This design was run with modified .lib files in place of the original ASAP7 PDK's. Gate delays, capacitances and power were changed (see the excerpt below), so these are not the results of the original ASAP7. The PDK's .lef, .gds and wire RC files are unchanged.

==> src/rtl/cordic_pkg.sv <==
// cordic_pkg: constants shared by the CORDIC rotation and vectoring engines.
// Angles are Q2.14 radians; datapath x/y are 19 bits and z is Q4.14.
package cordic_pkg;

  localparam int FRAC_BITS = 14;
  localparam int LENGTH    = 8;
  localparam int XW        = 19;
  localparam int ZW        = 18;
  localparam int IW        = $clog2(LENGTH);

  localparam logic signed [15:0] GAIN    = 16'sd9949;
  localparam logic signed [15:0] HALF_PI = 16'sd25736;

  typedef enum logic [1:0] {
    ST_IDLE,
    ST_ITER,
    ST_SCALE
  } state_e;

  // round(atan(2^-i) * 2^14)
  function automatic logic signed [15:0] atan_lut(input int i);
    case (i)
      0:       atan_lut = 16'sd12868;
      1:       atan_lut = 16'sd7596;
      2:       atan_lut = 16'sd4014;
      3:       atan_lut = 16'sd2037;
      4:       atan_lut = 16'sd1023;
      5:       atan_lut = 16'sd512;
      6:       atan_lut = 16'sd256;
      7:       atan_lut = 16'sd128;
      8:       atan_lut = 16'sd64;
      9:       atan_lut = 16'sd32;
      10:      atan_lut = 16'sd16;
      11:      atan_lut = 16'sd8;
      12:      atan_lut = 16'sd4;
      13:      atan_lut = 16'sd2;
      14:      atan_lut = 16'sd1;
      default: atan_lut = 16'sd0;
    endcase
  endfunction

endpackage

==> src/rtl/cordic_microrot.sv <==
// cordic_microrot: one combinational CORDIC micro-rotation.
// pos=1 rotates clockwise (vectoring: y>=0, rotation: z<0).
module cordic_microrot
  import cordic_pkg::*;
(
  input  logic signed [XW-1:0] x,
  input  logic signed [XW-1:0] y,
  input  logic signed [ZW-1:0] z,
  input  logic        [IW-1:0] shift,
  input  logic signed [15:0]   atan,
  input  logic                 pos,
  output logic signed [XW-1:0] x_nx,
  output logic signed [XW-1:0] y_nx,
  output logic signed [ZW-1:0] z_nx
);

  logic signed [XW-1:0] xs;
  logic signed [XW-1:0] ys;
  logic signed [ZW-1:0] a;

  assign xs = x >>> shift;
  assign ys = y >>> shift;
  assign a  = ZW'(atan);

  assign x_nx = pos ? x + ys : x - ys;
  assign y_nx = pos ? y - xs : y + xs;
  assign z_nx = pos ? z + a  : z - a;

endmodule

==> src/rtl/cordic_vectoring_iterative.sv <==
// cordic_vectoring_iterative: atan2 phase and scaled magnitude of (x, y),
// one micro-rotation per clock after a quadrant pre-rotation.
module cordic_vectoring_iterative
  import cordic_pkg::*;
(
  input  logic        clk,
  input  logic        rst_n,
  input  logic        start,
  input  logic [15:0] x_in,
  input  logic [15:0] y_in,
  output logic        busy,
  output logic        done,
  output logic [15:0] phase,
  output logic [15:0] magnitude
);

  state_e state_q, state_d;

  logic signed [XW-1:0] x_q, x_d, y_q, y_d;
  logic signed [XW-1:0] x_nx, y_nx, xi, yi;
  logic signed [ZW-1:0] z_q, z_d, z_nx, hp;
  logic        [IW-1:0] i_q, i_d;
  logic                 zero_q, zero_d;
  logic                 done_q, done_d;
  logic        [15:0]   phase_q, phase_d;
  logic        [15:0]   mag_q, mag_d;
  logic signed [XW+15:0] prod;
  logic signed [XW+1:0]  mag_full;

  assign xi = XW'($signed(x_in));
  assign yi = XW'($signed(y_in));
  assign hp = ZW'(HALF_PI);

  cordic_microrot u_rot (
    .x     (x_q),
    .y     (y_q),
    .z     (z_q),
    .shift (i_q),
    .atan  (atan_lut(int'(i_q))),
    .pos   (~y_q[XW-1]),
    .x_nx  (x_nx),
    .y_nx  (y_nx),
    .z_nx  (z_nx)
  );

  always_comb begin
    state_d  = state_q;
    x_d      = x_q;
    y_d      = y_q;
    z_d      = z_q;
    i_d      = i_q;
    zero_d   = zero_q;
    done_d   = 1'b0;
    phase_d  = phase_q;
    mag_d    = mag_q;
    prod     = (XW+16)'(x_q) * (XW+16)'(GAIN);
    mag_full = (XW+2)'(prod >>> FRAC_BITS);
    unique case (state_q)
      ST_IDLE: begin
        if (start) begin
          state_d = ST_ITER;
          i_d     = '0;
          zero_d  = (x_in == 16'd0) && (y_in == 16'd0);
          // fold left half-plane into the right so the iterations converge
          if (!xi[XW-1]) begin
            x_d = xi;
            y_d = yi;
            z_d = '0;
          end else if (!yi[XW-1]) begin
            x_d = yi;
            y_d = -xi;
            z_d = hp;
          end else begin
            x_d = -yi;
            y_d = xi;
            z_d = -hp;
          end
        end
      end
      ST_ITER: begin
        x_d = x_nx;
        y_d = y_nx;
        z_d = z_nx;
        i_d = i_q + IW'(1);
        if (i_q == IW'(LENGTH-1)) state_d = ST_SCALE;
      end
      ST_SCALE: begin
        state_d = ST_IDLE;
        done_d  = 1'b1;
        if (zero_q || mag_full[XW+1]) mag_d = '0;
        else if (|mag_full[XW:15])    mag_d = 16'h7fff;
        else                          mag_d = mag_full[15:0];
        phase_d = zero_q ? '0 : 16'(z_q >>> 1);
      end
      default: state_d = ST_IDLE;
    endcase
  end

  always_ff @(posedge clk or negedge rst_n) begin
    if (!rst_n) begin
      state_q <= ST_IDLE;
      x_q     <= '0;
      y_q     <= '0;
      z_q     <= '0;
      i_q     <= '0;
      zero_q  <= 1'b0;
      done_q  <= 1'b0;
      phase_q <= '0;
      mag_q   <= '0;
    end else begin
      state_q <= state_d;
      x_q     <= x_d;
      y_q     <= y_d;
      z_q     <= z_d;
      i_q     <= i_d;
      zero_q  <= zero_d;
      done_q  <= done_d;
      phase_q <= phase_d;
      mag_q   <= mag_d;
    end
  end

  assign busy      = (state_q != ST_IDLE);
  assign done      = done_q;
  assign phase     = phase_q;
  assign magnitude = mag_q;

endmodule

==> config.mk <==
export PLATFORM = asap7
export DESIGN_NAME = cordic_vectoring_iterative
export DESIGN_NICKNAME = d
export VERILOG_FILES = /design/src/rtl/cordic_pkg.sv /design/src/rtl/cordic_microrot.sv /design/src/rtl/cordic_vectoring_iterative.sv
export SDC_FILE = /design/constraint.sdc
export NUM_CORES = 1
export LEC_CHECK = 0
export ABC_CLOCK_PERIOD_IN_PS = 1240
export BC_NLDM_LIB_FILES = /design/modified/asap7sc7p5t_AO_RVT_FF_nldm_211120.lib /design/modified/asap7sc7p5t_INVBUF_RVT_FF_nldm_220122.lib /design/modified/asap7sc7p5t_OA_RVT_FF_nldm_211120.lib /design/modified/asap7sc7p5t_SIMPLE_RVT_FF_nldm_211120.lib /design/modified/asap7sc7p5t_SEQ_RVT_FF_nldm_220123.lib
export BUFFER_PORTS_ARGS = -buffer_cell BUFx2_ASAP7_75t_R
export CORE_UTILIZATION = 51
export CORNER = BC
export DETAILED_ROUTE_END_ITERATION = 8
export PLACE_DENSITY_LB_ADDON = 0.3
export SLEW_MARGIN = 20
export SYNTH_ARGS = -nofsm -noshare
export SYNTH_HDL_FRONTEND = slang
export SYNTH_SLANG_ARGS = --single-unit
==> constraint.sdc <==
# times in ps, capacitances in fF
create_clock -name clk -period 1240 [get_ports clk]
set_input_delay 248 -clock clk [delete_from_list [all_inputs] [get_ports clk]]
set_output_delay 248 -clock clk [all_outputs]
set_load 2 [all_outputs]
==> asap7_excerpts/config.mk <==
# From asap7/config.mk (excerpt)
# A value set with ?= is a default, which the design's own settings replace.
export DONT_USE_CELLS          = *x1p*_ASAP7* *xp*_ASAP7*
export DONT_USE_CELLS          += SDF* ICG*
export IO_PLACER_H             ?= M4
export IO_PLACER_V             ?= M5
export PLACE_DENSITY ?= 0.60
export MIN_ROUTING_LAYER       ?= M2
export MIN_CLK_ROUTING_LAYER   ?= M4
export MAX_ROUTING_LAYER       ?= M7
==> asap7_excerpts/tech.lef <==
# From asap7/lef/asap7_tech_1x_201209.lef (excerpt)
LAYER M1
  TYPE ROUTING ;
  DIRECTION VERTICAL ;
  PITCH 0.036 ;
  WIDTH 0.018 ;
END M1
LAYER M2
  TYPE ROUTING ;
  DIRECTION HORIZONTAL ;
  WIDTH 0.018 ;
  PITCH 0.045 0.036 ;
END M2
LAYER M3
  TYPE ROUTING ;
  DIRECTION VERTICAL ;
  PITCH 0.036 ;
  WIDTH 0.018 ;
END M3
LAYER M4
  TYPE ROUTING ;
  DIRECTION HORIZONTAL ;
  PITCH 0.048 ;
  WIDTH 0.024 ;
END M4
LAYER M5
  TYPE ROUTING ;
  DIRECTION VERTICAL ;
  PITCH 0.048 ;
  WIDTH 0.024 ;
END M5
LAYER M6
  TYPE ROUTING ;
  DIRECTION HORIZONTAL ;
  PITCH 0.064 ;
  WIDTH 0.032 ;
END M6
LAYER M7
  TYPE ROUTING ;
  DIRECTION VERTICAL ;
  PITCH 0.064 ;
  WIDTH 0.032 ;
  TYPE ROUTING ;
  DIRECTION VERTICAL ;
END M7
# From asap7/lef/asap7sc7p5t_28_R_1x_220121a.lef (excerpt)
SITE asap7sc7p5t
  CLASS CORE ;
  SIZE 0.054 BY 0.270 ;
END asap7sc7p5t
==> asap7_excerpts/setRC.tcl <==
# From asap7/setRC.tcl (excerpt)
# Resistance in kohm and capacitance in fF, per um of wire. Final timing uses extracted values instead.
set_layer_rc -layer M2 -resistance 4.62311E-02 -capacitance 1.84542E-01
set_layer_rc -layer M3 -resistance 3.63251E-02 -capacitance 1.53955E-01
set_layer_rc -layer M4 -resistance 2.03083E-02 -capacitance 1.89434E-01
set_layer_rc -layer M5 -resistance 1.93005E-02 -capacitance 1.71593E-01
set_layer_rc -layer M6 -resistance 1.18619E-02 -capacitance 1.76146E-01
set_layer_rc -layer M7 -resistance 1.25311E-02 -capacitance 1.47030E-01
set_wire_rc -signal -resistance 3.23151E-02 -capacitance 1.73323E-01
set_wire_rc -clock -resistance 5.13971E-02 -capacitance 1.44549E-01
==> asap7_excerpts/modified/cells.lib <==
/* Modified .lib (not the original ASAP7 values) */
/* An excerpt, not the whole library; the values are the modified ones that the flow read. Cells:
   for some kinds of gate, the type with the most total area after synthesis. Some cells of the
   worst setup path after layout are included. Delay tables are given for some arcs of that path,
   cut to the rows and columns near its slews and loads. Of an arc's conditions, only those that set
   its delay on the path are kept. Further tables are examples, with their first few index points
   only. All files have the units and conditions of the first. Other cells, attributes and tables
   are omitted. */
/* /design/modified/asap7sc7p5t_AO_RVT_FF_nldm_211120.lib (modified) */
library (asap7sc7p5t_AO_RVT_FF_nldm_211120) {
  delay_model : table_lookup;
  capacitive_load_unit (1,ff);
  leakage_power_unit : "1pW";
  time_unit : "1ps";
  voltage_unit : "1V";
  input_threshold_pct_fall : 50;
  input_threshold_pct_rise : 50;
  nom_voltage : 0.77;
  output_threshold_pct_fall : 50;
  output_threshold_pct_rise : 50;
  slew_lower_threshold_pct_fall : 10;
  slew_lower_threshold_pct_rise : 10;
  slew_upper_threshold_pct_fall : 90;
  slew_upper_threshold_pct_rise : 90;
  lu_table_template (delay_template_7x7_x1) {
    variable_1 : input_net_transition;
    variable_2 : total_output_net_capacitance;
  }
  cell (AO21x1_ASAP7_75t_R) {
    area : 0.08748;
    leakage_power () {
      value : 62.3315;
    }
    pin (Y) {
      direction : output;
      function : "(A1 * A2) + (B)";
    }
    pin (A1) {
      direction : input;
      capacitance : 0.533207;
    }
    pin (A2) {
      direction : input;
      capacitance : 0.545389;
    }
    pin (B) {
      direction : input;
      capacitance : 0.545638;
    }
  }
  cell (AOI21x1_ASAP7_75t_R) {
    area : 0.11664;
    pin (Y) {
      direction : output;
      function : "(!A1 * !B) + (!A2 * !B)";
      timing () {
        related_pin : "A1";
        timing_sense : negative_unate;
        timing_type : combinational;
        cell_rise (delay_template_7x7_x1) {
          index_1 ("20, 40, 80, 160");
          index_2 ("0.36, 0.72");
          values ( \
            "11.8823, 13.8057", \
            "14.6325, 17.0282", \
            "18.5638, 21.6095", \
            "24.5486, 28.5563" \
          );
        }
      }
    }
    pin (A1) {
      direction : input;
      capacitance : 1.06622;
    }
    pin (A2) {
      direction : input;
      capacitance : 0.937202;
    }
    pin (B) {
      direction : input;
      capacitance : 1.06779;
    }
  }
}
/* /design/modified/asap7sc7p5t_INVBUF_RVT_FF_nldm_220122.lib (modified) */
library (asap7sc7p5t_INVBUF_RVT_FF_nldm_211120) {
  lu_table_template (delay_template_7x7_x1) {
    variable_1 : input_net_transition;
    variable_2 : total_output_net_capacitance;
  }
  cell (BUFx2_ASAP7_75t_R) {
    area : 0.0729;
    leakage_power () {
      value : 93.0671;
    }
    pin (Y) {
      direction : output;
      function : "A";
      timing () {
        related_pin : "A";
        timing_sense : positive_unate;
        timing_type : combinational;
        cell_rise (delay_template_7x7_x1) {
          index_1 ("5, 10, 20");
          index_2 ("1.44, 2.88, 5.76");
          values ( \
            "15.7846, 18.6293, 23.6737", \
            "17.6812, 20.5187, 25.5662", \
            "21.0425, 23.8622, 28.8969" \
          );
        }
      }
    }
    pin (A) {
      direction : input;
      capacitance : 0.525108;
    }
  }
  cell (INVx1_ASAP7_75t_R) {
    area : 0.04374;
    leakage_power () {
      value : 35.2255;
    }
    pin (Y) {
      direction : output;
      function : "!A";
      timing () {
        related_pin : "A";
        timing_sense : negative_unate;
        timing_type : combinational;
        cell_fall (delay_template_7x7_x1) {
          index_1 ("80, 160, 320");
          index_2 ("5.76, 11.52");
          values ( \
            "41.3272, 61.5206", \
            "53.1787, 80.5485", \
            "68.4205, 105.042" \
          );
        }
      }
    }
    pin (A) {
      direction : input;
      capacitance : 0.471764;
    }
  }
}
/* /design/modified/asap7sc7p5t_OA_RVT_FF_nldm_211120.lib (modified) */
library (asap7sc7p5t_OA_RVT_FF_nldm_211120) {
  lu_table_template (delay_template_7x7_x1) {
    variable_1 : input_net_transition;
    variable_2 : total_output_net_capacitance;
  }
  cell (OA211x2_ASAP7_75t_R) {
    area : 0.11664;
    leakage_power () {
      value : 87.896;
    }
    pin (Y) {
      direction : output;
      function : "(A1 * B * C) + (A2 * B * C)";
    }
    pin (A1) {
      direction : input;
      capacitance : 0.497873;
    }
    pin (A2) {
      direction : input;
      capacitance : 0.524785;
    }
    pin (B) {
      direction : input;
      capacitance : 0.402056;
    }
    pin (C) {
      direction : input;
      capacitance : 0.41148;
    }
  }
  cell (OA21x2_ASAP7_75t_R) {
    area : 0.10206;
    pin (Y) {
      direction : output;
      function : "(A1 * B) + (A2 * B)";
      timing () {
        related_pin : "B";
        timing_sense : positive_unate;
        timing_type : combinational;
        when : "(A1 * !A2)";
        cell_fall (delay_template_7x7_x1) {
          index_1 ("10, 20");
          index_2 ("1.44, 2.88");
          values ( \
            "17.0867, 19.7053", \
            "20.8422, 23.4853" \
          );
        }
      }
    }
    pin (A1) {
      direction : input;
      capacitance : 0.568888;
    }
    pin (A2) {
      direction : input;
      capacitance : 0.596611;
    }
    pin (B) {
      direction : input;
      capacitance : 0.585415;
    }
  }
}
/* /design/modified/asap7sc7p5t_SIMPLE_RVT_FF_nldm_211120.lib (modified) */
library (asap7sc7p5t_SIMPLE_RVT_FF_nldm_250407) {
  lu_table_template (delay_template_7x7) {
    variable_1 : input_net_transition;
    variable_2 : total_output_net_capacitance;
  }
  power_lut_template (power_template_7x7) {
    variable_1 : input_transition_time;
    variable_2 : total_output_net_capacitance;
  }
  cell (AND2x2_ASAP7_75t_R) {
    area : 0.08748;
    cell_leakage_power : 52.092;
    leakage_power () {
      value : 52.092;
    }
    pin (Y) {
      direction : output;
      function : "(A * B)";
    }
    pin (A) {
      direction : input;
      capacitance : 0.441111;
    }
    pin (B) {
      direction : input;
      capacitance : 0.450069;
    }
  }
  cell (AND3x1_ASAP7_75t_R) {
    area : 0.08748;
    pin (Y) {
      direction : output;
      function : "(A * B * C)";
      timing () {
        related_pin : "A";
        timing_sense : positive_unate;
        timing_type : combinational;
        cell_fall (delay_template_7x7) {
          index_1 ("10, 20, 40, 80");
          index_2 ("0.72, 1.44, 2.88");
          values ( \
            "21.5992, 25.0863, 31.4656", \
            "25.9836, 29.5978, 36.0859", \
            "31.9188, 35.6756, 42.3059", \
            "39.7936, 43.8289, 50.6362" \
          );
        }
      }
    }
    pin (A) {
      direction : input;
      capacitance : 0.509591;
    }
    pin (B) {
      direction : input;
      capacitance : 0.477709;
    }
    pin (C) {
      direction : input;
      capacitance : 0.503425;
    }
  }
  cell (FAx1_ASAP7_75t_R) {
    area : 0.20412;
    cell_leakage_power : 101.801;
    leakage_power () {
      value : 101.801;
    }
    pin (CON) {
      direction : output;
      function : "(!A * !B) + (!A * !CI) + (!B * !CI)";
      timing () {
        related_pin : "CI";
        timing_sense : negative_unate;
        timing_type : combinational;
        when : "(A * !B)";
        cell_fall (delay_template_7x7) {
          index_1 ("10, 20, 40");
          index_2 ("2.88, 5.76");
          values ( \
            "21.48, 33.2613", \
            "24.4997, 36.3204", \
            "30.4684, 42.4802" \
          );
        }
      }
      internal_power () {
        related_pin : "CI";
        rise_power (power_template_7x7) {
          index_1 ("5, 10");
          index_2 ("0.72, 1.44");
          values ( \
            "0.851332, 0.857195", \
            "0.838803, 0.847998" \
          );
        }
      }
    }
    pin (SN) {
      direction : output;
      function : "(A * B * !CI) + (A * !B * CI) + (!A * B * CI) + (!A * !B * !CI)";
    }
    pin (A) {
      direction : input;
      capacitance : 1.40986;
    }
    pin (B) {
      direction : input;
      capacitance : 1.54697;
    }
    pin (CI) {
      direction : input;
      capacitance : 1.13939;
    }
  }
  cell (NAND2x1_ASAP7_75t_R) {
    area : 0.08748;
    cell_leakage_power : 46.7346;
    leakage_power () {
      value : 46.7346;
    }
    pin (Y) {
      direction : output;
      function : "(!A) + (!B)";
      timing () {
        related_pin : "B";
        timing_sense : negative_unate;
        timing_type : combinational;
        cell_rise (delay_template_7x7) {
          index_1 ("10, 20, 40, 80, 160");
          index_2 ("0.72, 1.44");
          values ( \
            "14.5152, 18.4445", \
            "18.6859, 23.8824", \
            "24.7932, 31.6014", \
            "33.9443, 42.9087", \
            "48.086, 59.6195" \
          );
        }
      }
    }
    pin (A) {
      direction : input;
      capacitance : 0.895553;
    }
    pin (B) {
      direction : input;
      capacitance : 0.896856;
    }
  }
  cell (NOR2x1_ASAP7_75t_R) {
    area : 0.08748;
    cell_leakage_power : 27.5237;
    leakage_power () {
      value : 27.5237;
    }
    pin (Y) {
      direction : output;
      function : "(!A * !B)";
      timing () {
        related_pin : "B";
        timing_sense : negative_unate;
        timing_type : combinational;
        cell_fall (delay_template_7x7) {
          index_1 ("10, 20");
          index_2 ("0.72, 1.44");
          values ( \
            "11.9175, 15.2415", \
            "14.8013, 19.1965" \
          );
        }
      }
    }
    pin (A) {
      direction : input;
      capacitance : 0.751714;
    }
    pin (B) {
      direction : input;
      capacitance : 0.761891;
    }
  }
  cell (OR3x1_ASAP7_75t_R) {
    area : 0.08748;
    cell_leakage_power : 66.2541;
    leakage_power () {
      value : 66.2541;
    }
    pin (Y) {
      direction : output;
      function : "(A) + (B) + (C)";
    }
    pin (A) {
      direction : input;
      capacitance : 0.555641;
    }
    pin (B) {
      direction : input;
      capacitance : 0.521209;
    }
    pin (C) {
      direction : input;
      capacitance : 0.549328;
    }
  }
  cell (OR4x1_ASAP7_75t_R) {
    area : 0.10206;
    pin (Y) {
      direction : output;
      function : "(A) + (B) + (C) + (D)";
      timing () {
        related_pin : "A";
        timing_sense : positive_unate;
        timing_type : combinational;
        cell_fall (delay_template_7x7) {
          index_1 ("5, 10, 20");
          index_2 ("0.72, 1.44, 2.88");
          values ( \
            "28.2097, 31.9471, 38.0692", \
            "29.5738, 33.3163, 39.4246", \
            "33.0899, 36.8142, 42.9163" \
          );
        }
      }
    }
    pin (A) {
      direction : input;
      capacitance : 0.558391;
    }
    pin (B) {
      direction : input;
      capacitance : 0.521598;
    }
    pin (C) {
      direction : input;
      capacitance : 0.520484;
    }
    pin (D) {
      direction : input;
      capacitance : 0.535877;
    }
  }
  cell (TIEHIx1_ASAP7_75t_R) {
    area : 0.04374;
    cell_leakage_power : 1.08106;
    leakage_power () {
      value : 1.08106;
    }
    pin (H) {
      direction : output;
      function : "1";
    }
  }
  cell (XNOR2x2_ASAP7_75t_R) {
    area : 0.16038;
    cell_leakage_power : 91.0754;
    leakage_power () {
      value : 91.0754;
    }
    pin (Y) {
      direction : output;
      function : "(A * B) + (!A * !B)";
      timing () {
        related_pin : "B";
        timing_sense : negative_unate;
        timing_type : combinational;
        when : "!A";
        cell_fall (delay_template_7x7) {
          index_1 ("5, 10, 20, 40");
          index_2 ("1.44, 2.88");
          values ( \
            "41.5064, 45.8914", \
            "43.5346, 47.911", \
            "46.763, 51.1416", \
            "51.2295, 55.5679" \
          );
        }
      }
      internal_power () {
        related_pin : "B";
        rise_power (power_template_7x7) {
          index_1 ("5, 10");
          index_2 ("1.44, 2.88");
          values ( \
            "1.53751, 1.56178", \
            "1.52282, 1.54564" \
          );
        }
      }
    }
    pin (A) {
      direction : input;
      capacitance : 0.963194;
    }
    pin (B) {
      direction : input;
      capacitance : 0.902763;
    }
  }
}
/* /design/modified/asap7sc7p5t_SEQ_RVT_FF_nldm_220123.lib (modified) */
library (asap7sc7p5t_SEQ_RVT_FF_nldm_220123) {
  lu_table_template (delay_template_7x7) {
    variable_1 : input_net_transition;
    variable_2 : total_output_net_capacitance;
  }
  power_lut_template (passive_power_template_7x1) {
    variable_1 : input_transition_time;
  }
  cell (DFFASRHQNx1_ASAP7_75t_R) {
    area : 0.37908;
    leakage_power () {
      value : 162.07;
    }
    pin (QN) {
      direction : output;
      function : "IQN";
      timing () {
        related_pin : "CLK";
        timing_sense : non_unate;
        timing_type : rising_edge;
        cell_rise (delay_template_7x7) {
          index_1 ("10, 20");
          index_2 ("11.52, 23.04");
          values ( \
            "113.234, 160.232", \
            "117.372, 164.371" \
          );
        }
      }
    }
    pin (CLK) {
      direction : input;
      capacitance : 0.467931;
      internal_power () {
        when : "(!D * !RESETN * !SETN * !QN)";
        rise_power (passive_power_template_7x1) {
          index_1 ("5, 10, 20");
          values ( \
            "0.51513, 0.507676, 0.500457" \
          );
        }
      }
    }
    pin (D) {
      direction : input;
      capacitance : 0.579789;
    }
    pin (RESETN) {
      direction : input;
      capacitance : 0.746705;
    }
    pin (SETN) {
      direction : input;
      capacitance : 1.08295;
    }
    ff (IQN,IQNN) {
      clear : "!SETN";
      clocked_on : "CLK";
      next_state : "!D";
      preset : "!RESETN";
    }
  }
}
(results with the modified .lib)
* After elaboration in Yosys (flattened, before gate mapping)
Memories as Yosys holds them, arrays and structs flattened.
Index checks and enable logic that the tools add are counted.
** Word-level totals
- Flip-flop bits (word level) :: 95
- Memories kept :: 1
- RAM bits :: 0
- Memory bits (read-only) :: 112
- Logic and storage cells :: 62
- Latch bits :: 0
- Output and inout bits :: 34
** Operators by class
- Mux-type cells :: 24
- $add $sub $neg :: 9
- Bitwise gates (word level) :: 0
- $mul :: 1
- Order comparisons :: 0
- Div/mod/pow operators :: 0
- Equality and inequality tests :: 5
- Shift-type cells :: 2
- Reduce and logical (&&, ||, !) cells :: 11
** Memory list
- (name not given) :: words 8, width 14, read ports 1, clocked after memory_dff 0, write ports 0, line cordic_pkg.sv:22 : case (i)
** Operators by type and width (number)
- 19-bit 2-to-1 mux :: 8
- 19-bit one-hot mux with 2 select lines :: 2
- 18-bit 2-to-1 mux :: 4
- 16-bit 2-to-1 mux :: 3
- 19-bit adder :: 2
- 16-bit negation with 19-bit output :: 2
- 19-bit by 3-bit >>> shifter with 19-bit output :: 2
- 19-bit subtractor :: 2
- 18-bit one-hot mux with 2 select lines :: 1
- 19-bit by 15-bit multiplier with 34-bit output, second input constant :: 1
- 16-bit zero test :: 2
- 18-bit by 16-bit adder with 18-bit output :: 1
- 18-bit by 16-bit subtractor with 18-bit output :: 1
- 3-bit one-hot mux with 2 select lines :: 1
- 2-bit AND reduction :: 3
- 5-bit OR reduction :: 1
- 2-bit 2-to-1 mux :: 2
- 2-bit inequality test, second input constant :: 2
- 2-bit one-hot mux with 2 select lines :: 1
- 2-bit nonzero test :: 2
- 3-bit by 1-bit adder with 3-bit output, second input constant :: 1
- 3-bit == test, second input constant :: 1
- 3-bit 2-to-1 mux :: 1
- 2-bit by 1-bit == test with 1-bit output, second input constant :: 1
- other kinds (5) :: 5

* Depth between registers and ports, before layout
- Depth in word-level cells :: 5
- Depth in mapped cells :: 28

* By module
Synthesis repeated with hierarchy kept, for this count alone.
** Second synthesis, totals
- Cells, all modules :: 2448
- Area total of the unflattened synthesis :: 294.895 um2
** By module, submodules not included
- cordic_vectoring_iterative :: cells each 1419, seq. area each 35.634 um2, area an instance 172.890 um2, times used 1
- cordic_microrot :: cells each 1029, seq. area each 0.000 um2, area an instance 122.005 um2, times used 1

* Worst setup path after synthesis
No wires, ideal clock.
- Path type :: reg-to-reg
- Start point :: register x_q[8]
- End point :: register mag_q[10] (netlist: magnitude[10])
- Stages on the path, launching flop included :: 27
- Arrival :: 816.1 ps
- Slack :: 400.9 ps
- Required time :: 1217.0 ps
- Path buffers :: 4
- Cells stage by stage :: DFFASRHQNx1 > BUFx3 > BUFx2 > XOR2x2 > XNOR2x2 > XNOR2x2 > FAx1 > FAx1 > INVx1 > FAx1 > INVx1 > FAx1 > XOR2x2 > NAND2x1 > AO21x1 > AND3x1 > NOR2x1 > OA21x2 > AO21x1 > AO21x1 > AND3x1 > OR4x1 > OA211x2 > BUFx2 > BUFx2 > AOI21x1 > AO21x1
** On the way
- Cells in the longest elaborated chain, start to end :: 4
- Elaborated cells between the ends (all ways) :: 5
** Ends and longest elaborated chain
- start, declared :: line cordic_vectoring_iterative.sv:19 : logic signed [XW-1:0] x_q, x_d, y_q, y_d;
- start signal, assigned :: line cordic_vectoring_iterative.sv:102 : x_q <= '0;
- start signal, assigned :: line cordic_vectoring_iterative.sv:112 : x_q <= x_d;
- 19-bit by 15-bit multiplier with 34-bit output * :: line cordic_vectoring_iterative.sv:56 : prod = (XW+16)'(x_q) * (XW+16)'(GAIN);
- 5-bit OR reduction :: line cordic_vectoring_iterative.sv:91 : else if (|mag_full[XW:15]) mag_d = 16'h7fff;
- 16-bit 2-to-1 mux :: line cordic_vectoring_iterative.sv:91
- 16-bit 2-to-1 mux * :: line cordic_vectoring_iterative.sv:90 : if (zero_q || mag_full[XW+1]) mag_d = '0;
- end signal, assigned :: line cordic_vectoring_iterative.sv:119 : mag_q <= mag_d;
- end, declared :: line cordic_vectoring_iterative.sv:26 : logic [15:0] mag_q, mag_d;
Every way passes the cells marked *; elsewhere a longest branch is shown, timed or not.
A chain may end at the register's enable or synchronous reset.

* Worst setup path after layout
- Start point :: register x_q[7]
- End point :: register mag_q[2] (netlist: magnitude[2])
Same word-level chain as after synthesis.

* Use of the excerpt's cells after synthesis
** Instances and area
- DFFASRHQNx1 :: number 93, area 35.254 um2
- XNOR2x2 :: number 166, area 26.623 um2
- FAx1 :: number 116, area 23.678 um2
- AO21x1 :: number 179, area 15.659 um2
- INVx1 :: number 288, area 12.597 um2
- OA211x2 :: number 102, area 11.897 um2
- NAND2x1 :: number 115, area 10.060 um2
- AND2x2 :: number 111, area 9.710 um2
- OA21x2 :: number 90, area 9.185 um2
- BUFx2 :: number 124, area 9.040 um2
- OR3x1 :: number 103, area 9.010 um2
- NOR2x1 :: number 85, area 7.436 um2
- AOI21x1 :: number 43, area 5.016 um2
- AND3x1 :: number 48, area 4.199 um2
- OR4x1 :: number 13, area 1.327 um2
- TIEHIx1 :: number 1, area 0.044 um2
- types not in the excerpt (32) :: number 424, area 56.089 um2
- total :: number 2101, area 246.825 um2

* Cell delays on the worst setup path of the routed design
Loads are pin plus wire capacitance. Wire resistance can move a delay away from a plain table lookup.
** Launch
- Path type :: reg-to-reg
- Launch clock arrival :: 54.6 ps
** Arc by arc
- DFFASRHQNx1 :: pins CLK to QN, transitions rise to rise, input wire delay 0.0 ps, slew at the input 18.3 ps, fanout 23, load 19.79 fF, arc delay 149.4 ps
- INVx1 :: pins A to Y, transitions rise to fall, input wire delay 2.0 ps, slew at the input 198.1 ps, fanout 11, load 9.38 fF, arc delay 74.7 ps
- NAND2x1 :: pins B to Y, transitions fall to rise, input wire delay 0.4 ps, slew at the input 108.3 ps, fanout 1, load 1.03 fF, arc delay 43.1 ps
- XNOR2x2 :: pins B to Y, transitions rise to rise, input wire delay 0.1 ps, slew at the input 63.8 ps, fanout 1, load 1.21 fF, arc delay 51.8 ps
- XNOR2x2 :: pins B to Y, transitions rise to fall, input wire delay 0.2 ps, slew at the input 15.9 ps, fanout 1, load 1.44 fF, arc delay 45.4 ps
- FAx1 :: pins CI to SN, transitions fall to fall, input wire delay 0.2 ps, slew at the input 17.6 ps, fanout 1, load 1.86 fF, arc delay 44.1 ps
- FAx1 :: pins B to CON, transitions fall to rise, input wire delay 0.2 ps, slew at the input 44.0 ps, fanout 1, load 0.51 fF, arc delay 23.8 ps
- FAx1 :: pins CON to SN, transitions rise to fall, input wire delay 0.0 ps, slew at the input 29.8 ps, fanout 1, load 0.54 fF, arc delay 11.5 ps
- INVx1 :: pins A to Y, transitions fall to rise, input wire delay 0.0 ps, slew at the input 20.7 ps, fanout 1, load 1.17 fF, arc delay 12.3 ps
- FAx1 :: pins CI to SN, transitions rise to fall, input wire delay 0.1 ps, slew at the input 14.6 ps, fanout 1, load 0.52 fF, arc delay 26.4 ps
- INVx1 :: pins A to Y, transitions fall to rise, input wire delay 0.0 ps, slew at the input 21.7 ps, fanout 1, load 1.18 fF, arc delay 12.5 ps
- FAx1 :: pins CI to CON, transitions rise to fall, input wire delay 0.1 ps, slew at the input 14.9 ps, fanout 4, load 3.19 fF, arc delay 24.2 ps
- (+2 left out)
- NAND2x1 :: pins B to Y, transitions fall to rise, input wire delay 0.2 ps, slew at the input 17.2 ps, fanout 1, load 0.57 fF, arc delay 16.5 ps
- AO21x1 :: pins B to Y, transitions rise to rise, input wire delay 0.0 ps, slew at the input 20.6 ps, fanout 1, load 0.71 fF, arc delay 20.3 ps
- AND3x1 :: pins C to Y, transitions rise to rise, input wire delay 0.1 ps, slew at the input 12.4 ps, fanout 1, load 0.84 fF, arc delay 33.7 ps
- NOR2x1 :: pins B to Y, transitions rise to fall, input wire delay 0.1 ps, slew at the input 17.5 ps, fanout 1, load 0.63 fF, arc delay 13.5 ps
- OA21x2 :: pins B to Y, transitions fall to fall, input wire delay 0.0 ps, slew at the input 13.8 ps, fanout 3, load 2.57 fF, arc delay 20.4 ps
- AO21x1 :: pins A1 to Y, transitions fall to fall, input wire delay 0.4 ps, slew at the input 13.6 ps, fanout 3, load 2.38 fF, arc delay 31.0 ps
- AO21x1 :: pins A1 to Y, transitions fall to fall, input wire delay 0.3 ps, slew at the input 22.6 ps, fanout 4, load 3.27 fF, arc delay 37.7 ps
- AND3x1 :: pins A to Y, transitions fall to fall, input wire delay 0.4 ps, slew at the input 29.1 ps, fanout 1, load 0.67 fF, arc delay 28.4 ps
- OR4x1 :: pins A to Y, transitions fall to fall, input wire delay 0.1 ps, slew at the input 11.5 ps, fanout 1, load 0.49 fF, arc delay 28.9 ps
- OA211x2 :: pins B to Y, transitions fall to fall, input wire delay 0.0 ps, slew at the input 11.2 ps, fanout 15, load 17.43 fF, arc delay 58.8 ps
- AOI21x1 :: pins A1 to Y, transitions fall to rise, input wire delay 3.4 ps, slew at the input 65.3 ps, fanout 1, load 0.72 fF, arc delay 19.9 ps
- AO21x1 :: pins B to Y, transitions rise to rise, input wire delay 0.1 ps, slew at the input 40.3 ps, fanout 1, load 0.63 fF, arc delay 24.0 ps
** End of the path
- Arrival :: 996.0 ps
- Required time :: 1278.0 ps
- Slack :: 282.0 ps

(results with the modified .lib)
==> impl_metrics.csv <==
group,metric,value,unit
yosys,synth_adder_area_share,12.9,%
yosys,seq_area_frac_synth,14.3,%
final_layout,n_fill_cell,2481,
die,io_pins,69,
critical_path,path_class,"register to register",
yosys,yosys.area.top_type_share,14.3,%
yosys,synthMostInstantiatedCell,"INVx1",
placed_design,io_buffers,67,
timing,tns,0,ps
timing,slew_headroom,23.6,%
yosys,ys_top_cells_by_area,"DFFASRHQNx1 14%, XNOR2x2 11%, FAx1 9.6%",
grt,grt_max_degree,67,
final_layout,areaGrowthSynthToFinish,3.51,%
grt,grt_use_m3,23.6,%
critical_path,crit_path_start_kind,"register",
route,routed_wl,5.35,mm
yosys,yosysWarnings,1,
timing,rsz0062_at_grt,"false",
route,wl_per_cell,2.31,um
timing,final-hold-violation-count,0,
hold_path,min_path_type,"register to register",
critical_path,path_max_fanout,23,
timing,fmax,1040,MHz
yosys,ys_ff_latch,93,
critical_path,end_kind,"register",
clock_tree,numClockSinks,93,
grt,busiest_layer,"M2",
clock_tree,cts_tree,"built",
critical_path,critPathArrivalTime,996,ps
final_layout,post-route-util,53.3,%
route,dr.first_iter.drc_count,581,
clock_tree,cts_resized,0,
route,drc,0,
placed_design,gp_congestion,0.599,
critical_path,crit_required,1278,ps
final_layout,multi_input_area,188,um^2
clock_tree,root_buffer,"BUFx8",
clock_tree,cts_setup_buffers,0,
route,vias,18363,
route,vias_per_cell,7.94,
die,start_util,51.5,%
placed_design,placed_area,251,um^2
timing,post-route-min-period,958,ps
grt,grtUsageTotal,11.1,%
final_layout,seq_area,35.3,um^2
placed_design,dp_hpwl,4.12,mm
yosys,async_flop_share,100,%
yosys,syn_area,247,um^2
grt,overflow,0,
timing,finalSetupViolations,0,
final_layout,n_antenna_cell,0,
critical_path,r2r_slack,282,ps
final_layout,final_area,256,um^2
grt,use_m4,2.05,%
grt,grt_pass1_wl,8.45,mm
critical_path,timing.rr.start,"x_q[7]",
yosys,ys_types,48,
critical_path,timing.rr.end,"magnitude[2]",
critical_path,endpoint,"magnitude[2]",
grt,m2_usage,26.7,%
clock_tree,cts-buffers-inserted,9,
yosys,synthSimpleGateAreaFrac,21.5,%
critical_path,reg2reg_depth,23,
critical_path,startpoint,"x_q[7]",
final_layout,final_net_count,2297,
yosys,post_synth.cell_area_avg,0.117,um^2
run_status,status,"finished, final reports clean",
run,cap_violations,0,
clock_tree,clk_latency,59,ps
yosys,synth_comb_area_leader,"compound AO/OA/AOI/OAI gates",
yosys,yosysTopAreaCell,"DFFASRHQNx1",
route,drt_pass1_iterations,4,
yosys,synth_xor_area_share,15.8,%
yosys,synth_compound_area_share,25.9,%
die,fp-row-count,81,
clock_tree,cts.clk_slew.worst_paths,24,ps
route,drtAntennaViolNets,0,
timing,worst_pin_slew,244,ps
yosys,synth_cells,2101,
final_layout,drive_above_1_share,36.8,%
final_layout,layout.cells.non_filler,2313,
timing,worst_clock_skew,5.61,ps
clock_tree,hold_buffers,0,
timing,fin_crit_sh,77.3,%
yosys,synthTopCellsByCount,"288 x INVx1, 179 x AO21x1, 166 x XNOR2x2",
grt,grt_pass1_vias,16450,
clock_tree,htree_num_levels,3,
die,dieArea,576,um^2
placed_design,place_inst,2295,
clock_tree,clockBufferDepth,2,
yosys,yosys_most_used_dff,"DFFASRHQNx1",
die,die_width,24.0,um
die,fp.dieH,24.0,um
timing,maxSlewViolCount,0,
die,core-area,479,um^2
[logic make-up after synthesis]
family                   count (synthesis)
AND/OR/NAND/NOR                        584
flip-flops                              93
adder cells (fa/ha/maj)                178
other                                    2
AO/OA/AOI/OAI                          570
buffers and inverters                  432
XOR/XNOR                               242
[worst max-delay path, stage by stage, from the launching register on]
cell and delay [ps]:
DFFASRHQNx1 149, INVx1 75, NAND2x1 43, XNOR2x2 52, XNOR2x2 45, FAx1 44
FAx1 35, INVx1 12, FAx1 26, INVx1 13, FAx1 50, XOR2x2 55
NAND2x1 17, AO21x1 20, AND3x1 34, NOR2x1 14, OA21x2 20, AO21x1 31
AO21x1 38, AND3x1 28, OR4x1 29, OA211x2 59, AOI21x1 20, AO21x1 24
[worst min path at each step]
stage | start | end | slack (ps) | cells past startpoint
floorplan | phase[10] | phase[10] | 53 | 1
global placement | phase[8] | phase[8] | 55 | 1
detailed placement | phase[8] | phase[8] | 55 | 1
finish | phase[8] | phase[8] | 56 | 1
CTS | phase[8] | phase[8] | 56 | 1
global route | phase[5] | phase[5] | 57 | 1
[cells in the final DEF, fill, tap and decap left out, drive strengths merged, types with 5 or more instances in the layout]
master	n
AOI211	6
OAI22	9
NAND2	117
NAND3	8
AOI21	43
INV	290
NOR2	85
AND3	48
MAJ	62
FA	116
OA211	102
AO221	26
AO22	6
AO21	179
TIEHI	93
XOR2	67
DFFASRHQN	93
OA21	90
AOI22	18
AND4	11
CKINVDC	7
OA22	5
OR5	12
OR4	13
OAI21	55
BUF	93
XNOR2	175
OR3	103
OR2	65
AO32	12
AND2	114
OA31	7
[layer usage]
metal / vias to the layer above / wire length (um)
M4: 57 / 517
M1: 6771 / -
M7: - / 0
M2: 10486 / 1990
M5: 2 / 66
M3: 1047 / 2780
M6: 0 / 0
[state kept, by name, indices dropped and copies added (netlist names)]
name	count
x_q	19
y_q	19
z_q	17
phase	16
magnitude	15
i_q	3
state_q	2
done	1
zero_q	1
[final cells by class]
| class | count | area share, % |
|---|---|---|
| clock buffer | 9 | 0.616 |
| tie | 94 | 1.61 |
| tap | 162 | 1.85 |
| clock inverter | 7 | 0.993 |
| timing repair buffer | 84 | 2.68 |
| sequential | 93 | 13.8 |
| multi-input combinational | 1574 | 73.5 |
| inverter | 290 | 4.98 |
[per-stage QoR]
step | hold slack [ps] | setup WS, ps
global placement | 54.8 | 305
floorplan | 53.3 | 401
global route | 57.1 | 244
CTS | 55.7 | 282
detailed placement | 55.2 | 282
finish | 55.7 | 282
Power is not shown: default switching activity piles up to over one toggle a cycle in this logic, so the estimate is an artifact.
